**src/rtl/instr_sequencer_pkg.sv**
```systemverilog
// Shared constants for the R-type instruction sequencer: opcode/function codes,
// ALU operation codes and the FSM state encoding.
package ctrl_pkg;

    localparam logic [5:0] OPC_RTYPE = 6'b111111;

    localparam logic [5:0] FN_ADD = 6'b100000;
    localparam logic [5:0] FN_SUB = 6'b100010;
    localparam logic [5:0] FN_AND = 6'b100100;
    localparam logic [5:0] FN_OR  = 6'b100101;
    localparam logic [5:0] FN_SLL = 6'b000000;
    localparam logic [5:0] FN_SRL = 6'b000001;

    localparam logic [2:0] ALU_AND = 3'b000;
    localparam logic [2:0] ALU_OR  = 3'b001;
    localparam logic [2:0] ALU_ADD = 3'b010;
    localparam logic [2:0] ALU_SLL = 3'b011;
    localparam logic [2:0] ALU_SRL = 3'b100;
    localparam logic [2:0] ALU_SUB = 3'b110;

    typedef enum logic [2:0] {
        S_IDLE   = 3'd0,
        S_DECODE = 3'd1,
        S_EXEC   = 3'd2,
        S_WB     = 3'd3,
        S_ERR    = 3'd4
    } state_t;

endpackage

```
**src/rtl/instr_sequencer_if.sv**
```systemverilog
// Instruction fetch handshake between instruction memory (master) and the
// sequencer (slave).
interface instr_sequencer_if;

    logic        instr_valid;
    logic [31:0] instr_data;
    logic        instr_ready;

    modport master (output instr_valid, output instr_data, input  instr_ready);
    modport slave  (input  instr_valid, input  instr_data, output instr_ready);

endinterface

```
**src/rtl/instr_sequencer_alu_fn_decode.sv**
```systemverilog
// Combinational opcode/function decoder: yields the ALU operation code and
// whether the instruction is a supported R-type operation.
module alu_fn_decode
    import ctrl_pkg::*;
(
    input  logic [5:0] opcode,
    input  logic [5:0] fn,
    output logic [2:0] alu_cntrl,
    output logic       legal
);

    // Map fn to ALU code; anything unlisted or non-R-type is illegal
    always_comb begin
        alu_cntrl = ALU_AND;
        legal     = 1'b0;
        if (opcode == OPC_RTYPE) begin
            case (fn)
                FN_ADD:  begin alu_cntrl = ALU_ADD; legal = 1'b1; end
                FN_SUB:  begin alu_cntrl = ALU_SUB; legal = 1'b1; end
                FN_AND:  begin alu_cntrl = ALU_AND; legal = 1'b1; end
                FN_OR:   begin alu_cntrl = ALU_OR;  legal = 1'b1; end
                FN_SLL:  begin alu_cntrl = ALU_SLL; legal = 1'b1; end
                FN_SRL:  begin alu_cntrl = ALU_SRL; legal = 1'b1; end
                default: begin alu_cntrl = ALU_AND; legal = 1'b0; end
            endcase
        end else begin
            alu_cntrl = ALU_AND;
            legal     = 1'b0;
        end
    end

endmodule

```
**src/rtl/instr_sequencer.sv**
```systemverilog
// Multi-cycle R-type sequencer: IDLE -> DECODE -> EXEC -> WB (or ERR) per instruction.
// Optional retired-instruction counter enabled by defining INSTR_SEQ_RETIRE_CNT_EN.
module instr_sequencer
    import ctrl_pkg::*;
#(
    parameter int unsigned     PC_W     = 32,
    parameter int unsigned     PC_STEP  = 4,
    parameter logic [PC_W-1:0] RESET_PC = {PC_W{1'b0}}
) (
    input  logic                clk,
    input  logic                rst,
    instr_sequencer_if.slave    ibus,
    output logic [4:0]          rs_addr,
    output logic [4:0]          rt_addr,
    output logic [2:0]          alu_cntrl,
    output logic                alu_en,
    output logic [4:0]          wb_addr,
    output logic                reg_write,
    output logic [PC_W-1:0]     pc,
    output logic                illegal,
    output logic                busy
`ifdef INSTR_SEQ_RETIRE_CNT_EN
    ,output logic [15:0]        retire_cnt
`endif
);

    state_t          state_r;
    state_t          state_next_s;
    logic            accept_s;
    logic [2:0]      dec_alu_s;
    logic            dec_legal_s;

    logic [5:0]      opc_r;
    logic [5:0]      fn_r;
    logic [4:0]      rd_r;
    logic [4:0]      rs_addr_r;
    logic [4:0]      rt_addr_r;
    logic [2:0]      alu_cntrl_r;
    logic            alu_en_r;
    logic [4:0]      wb_addr_r;
    logic            reg_write_r;
    logic [PC_W-1:0] pc_r;
    logic            illegal_r;
    logic            busy_r;
    logic            instr_ready_r;

    assign accept_s = ibus.instr_valid && instr_ready_r;

    alu_fn_decode u_alu_fn_decode (
        .opcode    (opc_r),
        .fn        (fn_r),
        .alu_cntrl (dec_alu_s),
        .legal     (dec_legal_s)
    );

    // State register
    always_ff @(posedge clk) begin
        if (rst) begin
            state_r <= S_IDLE;
        end else begin
            state_r <= state_next_s;
        end
    end

    // Next-state logic
    always_comb begin
        state_next_s = state_r;
        case (state_r)
            S_IDLE: begin
                if (accept_s) begin
                    state_next_s = S_DECODE;
                end else begin
                    state_next_s = S_IDLE;
                end
            end
            S_DECODE: begin
                if (dec_legal_s) begin
                    state_next_s = S_EXEC;
                end else begin
                    state_next_s = S_ERR;
                end
            end
            S_EXEC:  state_next_s = S_WB;
            S_WB:    state_next_s = S_IDLE;
            S_ERR:   state_next_s = S_IDLE;
            default: state_next_s = S_IDLE;
        endcase
    end

    // Outputs are registered off the next state so each strobe lines up with its state
    always_ff @(posedge clk) begin
        if (rst) begin
            opc_r         <= 6'd0;
            fn_r          <= 6'd0;
            rd_r          <= 5'd0;
            rs_addr_r     <= 5'd0;
            rt_addr_r     <= 5'd0;
            alu_cntrl_r   <= 3'b000;
            alu_en_r      <= 1'b0;
            wb_addr_r     <= 5'd0;
            reg_write_r   <= 1'b0;
            pc_r          <= RESET_PC;
            illegal_r     <= 1'b0;
            busy_r        <= 1'b0;
            instr_ready_r <= 1'b1;
        end else begin
            if (accept_s) begin
                opc_r     <= ibus.instr_data[31:26];
                rs_addr_r <= ibus.instr_data[25:21];
                rt_addr_r <= ibus.instr_data[20:16];
                rd_r      <= ibus.instr_data[15:11];
                fn_r      <= ibus.instr_data[5:0];
            end
            instr_ready_r <= (state_next_s == S_IDLE);
            busy_r        <= (state_next_s != S_IDLE);
            alu_en_r      <= (state_next_s == S_EXEC);
            illegal_r     <= (state_next_s == S_ERR);
            reg_write_r   <= (state_next_s == S_WB) && (rd_r != 5'd0);
            if (state_next_s == S_WB) begin
                wb_addr_r <= rd_r;
            end
            case (state_next_s)
                S_EXEC:  alu_cntrl_r <= dec_alu_s;
                S_WB:    alu_cntrl_r <= alu_cntrl_r;
                default: alu_cntrl_r <= 3'b000;
            endcase
            if ((state_r == S_WB) || (state_r == S_ERR)) begin
                pc_r <= pc_r + PC_W'(PC_STEP);
            end
        end
    end

`ifdef INSTR_SEQ_RETIRE_CNT_EN
    logic [15:0] retire_cnt_r;

    // Saturating count of legal instructions reaching write-back
    always_ff @(posedge clk) begin
        if (rst) begin
            retire_cnt_r <= 16'd0;
        end else if ((state_r == S_WB) && (retire_cnt_r != 16'hFFFF)) begin
            retire_cnt_r <= retire_cnt_r + 16'd1;
        end
    end

    assign retire_cnt = retire_cnt_r;
`endif

    assign ibus.instr_ready = instr_ready_r;
    assign rs_addr          = rs_addr_r;
    assign rt_addr          = rt_addr_r;
    assign alu_cntrl        = alu_cntrl_r;
    assign alu_en           = alu_en_r;
    assign wb_addr          = wb_addr_r;
    assign reg_write        = reg_write_r;
    assign pc               = pc_r;
    assign illegal          = illegal_r;
    assign busy             = busy_r;

endmodule

```
**src/flat_wrapper.sv**
```systemverilog
// flat-port wrapper written by rule: the top's interface ports become plain ports
module instr_sequencer_flat import ctrl_pkg::*;
#(
    parameter int unsigned     PC_W     = 32,
    parameter int unsigned     PC_STEP  = 4,
    parameter logic [PC_W-1:0] RESET_PC = {PC_W{1'b0}}
)
  (clk, rst, rs_addr, rt_addr, alu_cntrl, alu_en, wb_addr, reg_write, pc, illegal, busy, ibus_instr_valid, ibus_instr_data, ibus_instr_ready);
  instr_sequencer_if ibus_i ();
  input  logic clk;
  input  logic rst;
  output logic [4:0] rs_addr;
  output logic [4:0] rt_addr;
  output logic [2:0] alu_cntrl;
  output logic alu_en;
  output logic [4:0] wb_addr;
  output logic reg_write;
  output logic [PC_W-1:0] pc;
  output logic illegal;
  output logic busy;
  input wire logic [$bits(ibus_i.instr_valid)-1:0] ibus_instr_valid;
  input wire logic [$bits(ibus_i.instr_data)-1:0] ibus_instr_data;
  output wire logic [$bits(ibus_i.instr_ready)-1:0] ibus_instr_ready;
  assign ibus_i.instr_valid = ibus_instr_valid;
  assign ibus_i.instr_data = ibus_instr_data;
  assign ibus_instr_ready = ibus_i.instr_ready;
  instr_sequencer #(.PC_W(PC_W), .PC_STEP(PC_STEP), .RESET_PC(RESET_PC)) u_core (.clk(clk), .rst(rst), .ibus(ibus_i), .rs_addr(rs_addr), .rt_addr(rt_addr), .alu_cntrl(alu_cntrl), .alu_en(alu_en), .wb_addr(wb_addr), .reg_write(reg_write), .pc(pc), .illegal(illegal), .busy(busy));
endmodule
```
**config.mk**
```make
export PLATFORM = ihp-sg13g2
export DESIGN_NAME = instr_sequencer_flat
export DESIGN_NICKNAME = d
export VERILOG_FILES = /design/src/rtl/instr_sequencer_pkg.sv /design/src/rtl/instr_sequencer_if.sv /design/src/rtl/instr_sequencer_alu_fn_decode.sv /design/src/rtl/instr_sequencer.sv /design/src/flat_wrapper.sv
export SDC_FILE = /design/constraint.sdc
export NUM_CORES = 1
export LEC_CHECK = 0
export BUFFER_PORTS_ARGS = -buffer_cell sg13g2_buf_2
export CAP_MARGIN = 20
export CORE_UTILIZATION = 55
export CTS_BUF_LIST = sg13g2_buf_4
export CTS_CLUSTER_SIZE = 8
export DETAILED_ROUTE_END_ITERATION = 8
export GPL_ROUTABILITY_DRIVEN = 0
export PLACE_DENSITY = 0.83
export SLEW_MARGIN = 5
export SYNTH_ARGS = -nofsm -noshare
export SYNTH_HDL_FRONTEND = slang
export SYNTH_SLANG_ARGS = --single-unit
export TNS_END_PERCENT = 100
```
**constraint.sdc**
```tcl
create_clock -name clk -period 1.5 [get_ports clk]
set_input_delay 0.075 -clock clk [delete_from_list [all_inputs] [get_ports clk]]
set_output_delay 0.075 -clock clk [all_outputs]
set_load 0.005 [all_outputs]
```
==> results of run 1 <==
-- final cells by class --
cell class	count	area share
sequential	72	0.428
multi-input combinational	259	0.298
timing repair buffer	136	0.169
tie	74	0.0652
clock buffer	17	0.0299
clock inverter	8	0.00528
inverter	7	0.00462
-- placed cells by master (no fill, tap or decap), drive strengths merged, types with 3 or more instances in the layout --
master       instances
buf                125
dfrbpq              72
tiehi               72
nand2               72
a21oi               41
nor2                29
dlygate4sd3         28
nand3               17
inv                 15
xnor2               13
nand4               12
nor4                11
o21ai               10
xor2                10
and2                 9
nor3                 6
nor2b                4
and4                 4
or3                  4
a22oi                3
or2                  3
nand2b               3
-- cell families (layout without fill, tap and decap cells) --
family	Yosys count	in the layout	share of synthesized area
and+or+nand+nor	179	179	0.255
xor gates and xnor gates	23	23	0.0538
DFF	72	72	0.569
other	2	74	0.00234
buffers and inverters	27	168	0.0336
AOI/OAI and AO/OA	56	56	0.0839
muxes	1	1	0.00292
-- flip-flops by register name, summed over array words and instances, names as in the netlist, 3 cells and up --
signal / count
u_core.alu_cntrl: 3
u_core.state_r: 3
u_core.rd_r: 5
u_core.rs_addr: 5
u_core.pc: 30
u_core.wb_addr: 5
u_core.fn_r: 6
u_core.rt_addr: 5
u_core.opc_r: 6
-- report_power, final --
group          switching, mW  total (mW)  internal, mW
clock network          0.444       0.872         0.428
logic                  0.129       0.244         0.115
registers             0.0267        2.69          2.66
-- layer usage --
| layer | up-vias | routed length, um | global-route usage |
|---|---|---|---|
| Metal5 | - | 21 | 0 |
| Metal4 | 2 | 628 | 0.000937 |
| Metal2 | 1334 | 7170 | 0.260 |
| Metal1 | 1627 | - | - |
| Metal3 | 107 | 4880 | 0.124 |
-- path summary, 6_finish.rpt --
check                                         start                  end  slack [ns]
worst min register to register  u_core.alu_cntrl[1]  u_core.alu_cntrl[1]        0.30
worst max-delay path                   u_core.pc[6]        u_core.pc[24]        0.18
worst min-delay path               ibus_instr_valid       u_core.rd_r[0]        0.12
worst max register to register         u_core.pc[6]        u_core.pc[24]        0.18
-- per-stage QoR --
stage                     cells  power [mW]
after global routing        573        3.94
after global placement      519        2.90
final                       573        3.80
after floorplan             432        2.82
after detailed placement    519        2.91
after CTS                   572        3.81
-- repair_timing --
action                                  CTS  global route
hold endpoints to repair                 28             0
hold buffers                             28             0
endpoints found under the setup margin    0             4
setup buffers                             0             1
-- worst max-delay path: cells and delay by family (launching register included) --
family                 cells  cell delay [ns]
flip-flops                 1             0.23
AND/OR/NAND/NOR            4             0.69
buffers and inverters      1             0.18
AO/OA/AOI/OAI              1             0.10
==> run summary, run 1 <==
The flow ran to the end, but the final reports show violations. The final reports fail on fanout limit. The count of pins on the block boundary is 90. The clock slew at the register clock pins of the worst setup and hold paths is about 0.05 ns. The area fraction of the dominant cell type after synthesis came out at 0.569. The number of vias per cell is roughly 5.4. The synthesized cell area came out at 6200 sq um.

The critical path's most frequent cell is sg13g2_nand4_1. The remaining design rule violation count is 0. The clock period could shrink to 1.32 ns. The number of buffers inserted during clock tree synthesis came out at 17. The final critical-path setup slack is roughly 0.18 ns. The master of the slowest instance on the critical path is sg13g2_dfrbpq_1. The critical path is of the reg -> reg type. The max-slew violation count is 0. The port buffer count came out at between 80 and 90. The HPWL after detailed placement is between 9 and 10 mm.

The top fanout value on the critical path is 8. Counting flops and latches in the post-synthesis netlist gives 72. The max-fanout violation count came to 1.

The unique cell type count in the Yosys netlist is 33. The clock tree from TritonCTS is done. The post-placement worst setup slack is 0.144 ns. The part of the cycle the worst path needs is 0.882.

The first-pass GRT wire length is between 20 and 25 mm. The number of H-tree levels is 4. The worst-case IR drop observed on VDD is around 0.0074 V.

The total detailed-routing wirelength came out at roughly 13 mm. The final layout net count came out at ~600. The maximum number of buffers from clock root to sink is 2. The post-route setup TNS came out at 0 ns. The area added between synthesis and finish came out at 32.9%. The power density over the cells came out at roughly 460 nW/um^2. The number of setup violations in the final report came out at 0.

The all-layer global routing usage is 0.0922. The dominant register cell in the synthesized netlist is sg13g2_dfrbpq_1. The required arrival time at the worst endpoint is roughly 1.7 ns. The maximum number of pins on one net before global-route repair is 17. The number of clock sinks came out at ~70. The setup skew after layout came out at 0.00837 ns. The worst-case headroom to the max-slew limit is 0.802. The core area came out at ~11,000 sq um. Setup repair after global routing left no endpoint under its margin.

The multi-input gate area in the final layout is around 2500 sq um. The number of global-route vias before repair came out at 3,153. Among all cell types in the netlist, the one instantiated most often is sg13g2_dfrbpq_1. The number of core rows came out at 27. The class of the worst hold path is in -> reg. The analysis attributes to cell leakage a power of roughly 200 nW. The longest individual stage delay on the worst path came out at 0.23 ns.

The final hold slack is approximately 0.12 ns. Walking the worst path, the cells encountered are and4_1, nand4_1, buf_1, nor4_2, nand4_1, a21oi_1. STA classifies the critical path endpoint as a register.

For this run, the register share of the synthesized area comes to 0.569. The number of hold-slack violations in the final timing report came out at 0. The design area came out at between 8000 and 9000 sq um. The root buffer cell chosen for the clock tree is sg13g2_buf_4. The initial antenna violation count came out at 0. During tapcell insertion the tool placed 0 well taps. The fraction of final layout cells with drive strength greater than 1 is 0.185. STA classifies the critical path startpoint as a register. The number of warnings issued by yosys came out at 1.

The hold path depth is 4. The total of max-cap violations came out at 0. The worst endpoint data arrival time came out at roughly 1.5 ns.

The largest total area in the synthesized netlist belongs to sg13g2_dfrbpq_1. The die outline width came out at 141 um. The number of filler cells placed in the layout is around 480. The via count is 3,070. The number of violations reported at the end of detailed-routing iteration 0 came out at 236. Synthesis handed over a netlist of 360 instances. The height of the chip came out at approximately 140 um. The transition at the pin with the smallest max-transition slack is between 0.4 and 0.5 ns. The length in cells of the worst reg-to-reg path came out at 6. The mean instance size in the synthesized netlist came out at approximately 17 sq um. For the worst-skew pair, the clock arrives at the later sink with an insertion delay of between 0.2 and 0.3 ns. The end-of-flow core utilization is 0.765.

Ranked by instance count, the synthesized netlist is headed by sg13g2_dfrbpq_1, sg13g2_nand2_1, sg13g2_a21oi_1, sg13g2_nor2_1, sg13g2_nand3_1. The sum of overflow across all layers after global routing came out at 0. The total cell area at the placement stage came out at 7480 sq um.

The die area came out at about 20,000 sq um. The routed length per placed instance came out at between 20 and 25 um. In the post-synthesis netlist, the biggest area contributors are sg13g2_dfrbpq_1, sg13g2_nand2_1, sg13g2_a21oi_1. The maximum operating frequency is 755 MHz. Once detail routing completed, the nets flagged for antenna violations numbered 0. The number of antenna diodes is 0.

The sequential cell area is approximately 3500 sq um. For this configuration, the core starts out at a cell density of 0.576. The count of TritonRoute iterations in the first routing pass is 4. The post-cts gate resize count came out at 0.
(Power assumes the default switching activity.)
==> run 2, diff against run 1 <==
--- a/config.mk
+++ b/config.mk
@@ -5,6 +5,7 @@
 export SDC_FILE = /design/constraint.sdc
 export NUM_CORES = 1
 export LEC_CHECK = 0
+export ABC_CLOCK_PERIOD_IN_PS = 1500
 export BUFFER_PORTS_ARGS = -buffer_cell sg13g2_buf_2
 export CAP_MARGIN = 20
 export CORE_UTILIZATION = 55
@@ -13,6 +14,7 @@
 export DETAILED_ROUTE_END_ITERATION = 8
 export GPL_ROUTABILITY_DRIVEN = 0
 export PLACE_DENSITY = 0.83
+export REMOVE_ABC_BUFFERS = 1
 export SLEW_MARGIN = 5
 export SYNTH_ARGS = -nofsm -noshare
 export SYNTH_HDL_FRONTEND = slang
==> run 2 against run 1 <==
Against the previous run:
- highest routed layer is now Metal4
- sequential share of layout area barely moved
- the run still ends with fanout limit unresolved
- die area did not move
- via count fell by 0.16%
- first-iteration DRC count fell by 6.8%
- count of clock-buffer cells in the layout did not move
- critical path type unchanged
- clock skew fell by 0.0016 ns
- routed wire length fell by 4.2%
- fmax fell by 1.7%
- register-to-register slack got worse by 0.02 ns
==> run summary, run 2 (synthesis gave the netlist of run 1 again) <==
For this run, the share of the core covered by cells in the final layout is 0.765. The final reports fail on fanout limit. The total power draw is about 3.8 mW. The number of antenna diodes came out at 0. The number of vias per cell is 5.33. The die outline width came out at roughly 140 um. The transition at the pin with the smallest max-transition slack came out at 0.281 ns. The class of the worst hold path is in -> reg. The number of global-route vias before repair is approximately 3,100.

Walking the worst path, the cells encountered are nand4_1, buf_1, or2_1, nor4_2, nand4_1, a21oi_1. The initial antenna violation count is 0. After clock tree synthesis, the clock-pin slew on the worst setup and hold paths is roughly 0.040 ns. TritonCTS built the clock tree. The power density over the cells came out at about 460 nW/um^2. The top fanout value on the critical path came out at 6. Leaving out fill and tap cells, the most frequent cell in the layout is sg13g2_buf_2. After detailed placement, the design holds a cell count of 523. The total of max-cap violations is 0.

The number of violations reported at the end of detailed-routing iteration 0 came out at 220. The number of flip-flops in the largest register is 30. The number of clock sinks came out at 72. For this run, the total global-route usage over all layers was measured as 0.0862. The number of buffers inserted during clock tree synthesis is 17.

Setup repair after global routing left no endpoint under its margin. The die area is approximately 20,000 sq um. The worst register-to-register path has a depth of 6. The max-fanout violation count came out at 1. The critical path's most frequent cell is sg13g2_nand4_1. The end of the worst register-to-register path is u_core.pc[24]. The part of the cycle the worst path needs came out at 0.898.

The tree is rooted in a sg13g2_buf_4. The number of hold-slack violations in the final timing report is 0. For this run the aggregate overflow at the end of global routing stands at 0.

The first global-routing pass estimated about 19 mm of wire. Summed over all nets, wire length on Metal4 after detailed routing comes to 449 um. The routed length per placed instance is ~21 um. The final cell count without fillers came out at approximately 580.

In this run the standard cell core region covers 10,800 sq um. The worst-case headroom to the max-slew limit is 0.888. The worst endpoint data arrival time came out at roughly 1.5 ns. The count of pins on the block boundary came out at 90. The count of buffers added on input and output ports is ~80. The maximum number of buffers from clock root to sink is 2. The total leakage power is around 210 nW. For the worst setup path, the data required time is 1.66 ns. The starting density of the core came out at 0.576. The master of the slowest instance on the critical path is sg13g2_dfrbpq_1.

After detailed placement, the total cell area comes to 7510 sq um. On the final layout, the worst clock skew is just under 0.007 ns. The count of TritonRoute iterations in the first routing pass is 4. The Metal2 layer wirelength in the final routing came out at around 6.9 mm. On the final layout, the worst hold slack is between 0.1 and 0.15 ns.

The longest individual stage delay on the worst path came out at 0.25 ns. The design area is 8240 sq um. The die is around 140 um tall. The register-to-register path setup slack is 0.15 ns. After floorplanning, the core was divided into 27 placement rows.

The worst setup path endpoint is u_core.pc[24]. In this run the critical register-to-register path is launched from u_core.pc[16]. The remaining design rule violation count came out at 0. The flow ran to the end, but the final reports show violations.

Wires add up to approximately 12 mm. The maximum operating frequency is roughly 740 MHz. The number of tap cells added at floorplan came out at 0. Once the clock tree was built, the setup fixing pass inserted 0 buffers. The post-route setup TNS is 0 ns. The post-placement worst setup slack came out at about 0.20 ns. The most critical setup path has its startpoint at u_core.pc[16].

The HPWL after detailed placement is about 9 mm. The max-slew violation count is 0. The final critical-path setup slack came out at about 0.15 ns. The number of setup violations in the final report is 0. The layout has around 470 filler cells.

The worst-case IR drop observed on VDD is 0.00376 V. The post-cts gate resize count is 0. The startpoint-to-endpoint class of the critical path is reg -> reg. The remaining antenna violation count is 0. The worst setup path is captured at a register.

The routed layout has approximately 3,000 vias. Entering global routing, the biggest net connects 17 pins. The area added between synthesis and finish is 32.8%.

Summed over all nets, wire length on Metal3 after detailed routing comes to 4.81 mm. In the layout the commonest cells are sg13g2_buf_2, sg13g2_dfrbpq_1, sg13g2_tiehi, sg13g2_nand2_1, sg13g2_a21oi_1. The fraction of final layout cells with drive strength greater than 1 came out at 0.183.

The H-tree was split into 4 levels. The topmost layer with routed signal wires is Metal4. The final layout net count is slightly above 600. The sort of element at the start of the critical path is a register.

For the finished layout, the period the worst path requires is approximately 1.3 ns. The worst-skew pair later-pin latency came out at around 0.28 ns.
## run 2: changes by cell type in the layout (fill, tap and decap cells not counted), sizes merged
cell / delta
buf: +3
dlygate4sd3: -1
## run 2: per-layer routing
| layer | vias up | track usage |
|---|---|---|
| Metal5 | - | 0 |
| Metal4 | 0 | 0 |
| Metal3 | 92 | 0.123 |
| Metal2 | 1340 | 0.236 |
| Metal1 | 1633 | - |
## run 2: worst max-delay path, delay by kind of cell, from the launching register on
family	cells	cell delay, ns
AOI/OAI and AO/OA	1	0.10
buffers and inverters	1	0.14
and+or+nand+nor	4	0.73
DFF	1	0.25
## run 2: worst min-delay path by stage
stage,start,endpoint,slack (ns),cells past startpoint
6_report,ibus_instr_valid,u_core.fn_r[4],0.10,4
5_1_grt,ibus_instr_valid,u_core.fn_r[4],0.09,4
4_1_cts,ibus_instr_valid,u_core.fn_r[4],0.09,4
3_5_place_dp,ibus_instr_data[20],u_core.rt_addr[4],0.25,3
3_3_place_gp,ibus_instr_data[20],u_core.rt_addr[4],0.25,3
2_1_floorplan,rst,u_core.fn_r[0],0.13,1
## run 2: report_power, final
| part | switching [mW] | internal [mW] |
|---|---|---|
| registers | 0.0262 | 2.66 |
| clock network | 0.445 | 0.428 |
| logic | 0.124 | 0.113 |
## run 2: layout make-up
| cell class | count | area, sq um | share of cell area |
|---|---|---|---|
| multi-input cells | 259 | 2450 | 0.298 |
| clock buffers | 17 | 247 | 0.0299 |
| clock inverters | 8 | 43.5 | 0.00528 |
| flip-flops and latches | 72 | 3530 | 0.428 |
| inverters | 7 | 38.1 | 0.00462 |
| repair buffers | 138 | 1400 | 0.169 |
| tie cells | 74 | 537 | 0.0652 |
## run 2: timing repair
item / CTS / global route
endpoints found under the hold margin: 27 / 0
hold buffers: 27 / 0
setup endpoints to repair: 0 / 0
==> run 3, diff against run 2 <==
--- a/config.mk
+++ b/config.mk
@@ -14,6 +14,7 @@
 export DETAILED_ROUTE_END_ITERATION = 8
 export GPL_ROUTABILITY_DRIVEN = 0
 export PLACE_DENSITY = 0.83
+export RECOVER_POWER = 25
 export REMOVE_ABC_BUFFERS = 1
 export SLEW_MARGIN = 5
 export SYNTH_ARGS = -nofsm -noshare
==> run 3 against run 2 <==
Against the previous run:
- fmax fell by 0.69%
- sequential share of layout area grew 0.27 points
- total power shrank 0.18%
- worst hold slack better by 0.0030 ns
- the run still ends with fanout limit unresolved
- largest cell class unchanged
- die area is the same
- first-iteration DRC count is 8.6% higher
- highest routed layer unchanged
- critical path depth unchanged
- clock power about the same
==> run summary, run 3 (synthesis gave the netlist of run 1 again) <==
The flow ran to the end, but the final reports show violations. The checks that failed: fanout limit. The number of antenna diodes came out at 0. Summed over all nets, the half-perimeter wirelength after detailed placement is between 9 and 10 mm. The number of vias per cell is around 5.3. The max-slew violation count is 0.

The combinational cell fraction of total power is 0.062. The via count came out at 3,067. The post-route setup TNS came out at 0 ns. For this design the static power due to leakage is approximately 210 nW. The number of violations reported at the end of detailed-routing iteration 0 came out at roughly 240. The number of setup violations in the final report came out at 0. For the finished layout, the period the worst path requires is about 1.4 ns. The total of max-cap violations came out at 0. After detailed placement, the total cell area comes to roughly 7500 sq um. The part of the cycle the worst path needs came out at 0.904. Before CTS, the worst setup slack after placement is between 0.15 and 0.2 ns. The post-cts gate resize count is 0. The cell class contributing the biggest share of worst-path delay is simple AND/OR/NAND/NOR gates. The design internal power is between 3 and 4 mW. The clock group share of total power is 0.230. For this run, design rule violations remaining after detail routing come to 0.

In this run the worst hold path is classified as in -> reg. The final critical-path setup slack is approximately 0.14 ns. The floorplan step defined a die boundary enclosing 19,900 sq um. The Metal2 layer wirelength in the final routing came out at a little under 7 mm. Setup repair after global routing left no endpoint under its margin. The area added between synthesis and finish is 32.0%. CTS placed an instance of sg13g2_buf_4 at the clock tree root.

The max-fanout violation count is 1. The required arrival time at the worst endpoint is approximately 1.7 ns. The design area came out at slightly above 8000 sq um. Clock-pin slew was measured on the worst setup and hold paths at about 0.04 ns.

The remaining antenna violation count came out at 0. The number of hold-slack violations in the final timing report came out at 0. In the final layout, the share of cells above drive strength 1 is 0.132. Between clock sinks in the finished design, the worst skew comes to slightly below 0.007 ns. The final layout net count is about 600.

The library cells used most frequently in the layout, excluding fill and tap cells, are sg13g2_dfrbpq_1, sg13g2_tiehi, sg13g2_nand2_1, sg13g2_buf_1, sg13g2_buf_2. For this run, the total global-route usage over all layers was measured as 0.0862. The initial utilization of the core area, before any placement, comes to 0.576. The maximum number of buffers from clock root to sink came out at 2. The maximum operating frequency came out at between 700 and 800 MHz. The critical path capture point type is a register.

The number of H-tree levels came out at 4. The peak ir drop on the vdd network is 0.00716 V. The total detailed-routing wirelength is roughly 12 mm.

The height of the chip is 141 um. For this design, the slowest cell found on the critical path is sg13g2_dfrbpq_1. The Metal4 wire length is 461 um. The first-pass GRT wire length is 19.4 mm.

The clock tree from TritonCTS is done. The die outline width is 141 um. The number of global-route vias before repair came out at about 3,100. The power density over the cells came out at approximately 460 nW/um^2. The critical path's most frequent cell is sg13g2_nand4_1. The sequential share of power is 0.709. CTS saw ~70 sinks. The core area came out at 10,800 sq um. The maximum number of pins on one net before global-route repair came out at 17. In this run the tool buffered the top-level ports with a little over 80 buffer cells.

After floorplanning, the core was divided into 27 placement rows. The number of tap cells added at floorplan came out at 0. Of the total power, the share spent switching nets is 0.156. The initial antenna violation count is 0. The wire length on Metal3 came out at ~4.8 mm. The largest single stage delay on the critical path is 0.25 ns. The number of flip-flops in the largest register is 30. The number of buffers inserted during clock tree synthesis came out at 17. The top fanout value on the critical path is 6. The critical path is of the reg -> reg type. Global routing finished with a remaining overflow of 0.

The buffering stage count on the worst path with inverters included is 1. The worst-case headroom to the max-slew limit is 0.884. The critical path goes through nand4_1, buf_1, or2_1, nor4_2, nand4_1, a21oi_1. The worst endpoint data arrival time is between 1.5 and 2 ns. The first TritonRoute pass finished after 4 iterations. The count of pins on the block boundary is 90.

STA classifies the critical path startpoint as a register. Dividing the detail-routed wire length by the instance count gives 21.1 um. The switching power total came out at 0.593 mW. The transition at the pin with the smallest max-transition slack is 0.291 ns. The worst-skew pair later-pin latency came out at ~0.28 ns.
-- run 3: routing by layer --
metal / track usage / vias up / share of wire
Metal3: 0.123 / 92 / 0.40
Metal2: 0.236 / 1343 / 0.56
Metal4: 0 / 0 / 0.038
Metal1: - / 1632 / -
Metal5: 0 / - / 0
-- run 3: worst min-delay path: stages --
cell and delay (ns):
sg13g2_buf_2 0.06, sg13g2_and2_1 0.11, sg13g2_nand2_1 0.05, sg13g2_a21oi_1 0.05
-- run 3: final timing paths --
kind                            cells past startpoint  slack [ns]                 from             endpoint
worst min-delay path                                4        0.10     ibus_instr_valid       u_core.fn_r[4]
worst max-delay path                                6        0.14        u_core.pc[16]        u_core.pc[24]
worst max register to register                      6        0.14        u_core.pc[16]        u_core.pc[24]
worst min register to register                      2        0.29  u_core.alu_cntrl[1]  u_core.alu_cntrl[1]
-- run 3: stage by stage --
step | util | instances | power (mW) | hold slack, ns
4_1_cts | 0.765 | 575 | 3.81 | 0.0909
3_3_place_gp | 0.697 | 523 | 2.90 | 0.245
5_1_grt | 0.760 | 575 | 3.92 | 0.0942
2_1_floorplan | - | 412 | 2.80 | 0.128
3_5_place_dp | 0.697 | 523 | 2.90 | 0.249
6_report | 0.760 | 575 | 3.79 | 0.105
-- run 3: layout make-up --
class | count | area, sq um
Sequential cell | 72 | 3530
Fill cell | 475 | 2590
Multi-Input combinational cell | 259 | 2450
Timing Repair Buffer | 138 | 1340
Tie cell | 74 | 537
Clock buffer | 17 | 247
Clock inverter | 8 | 43.5
Inverter | 7 | 38.1
-- run 3: power by group through the flow --
stage               combinational, mW  clock (mW)  sequential [mW]
CTS                             0.230       0.895             2.68
global placement                0.183           0             2.71
global route                    0.261       0.974             2.69
floorplan                      0.0942           0             2.71
finish                          0.233       0.871             2.68
detailed placement              0.187           0             2.72
-- run 3: what timing repair did --
| action | in CTS | in global routing |
|---|---|---|
| setup buffers | 0 | 0 |
| hold buffers | 27 | 0 |
| hold endpoints to repair | 27 | 0 |
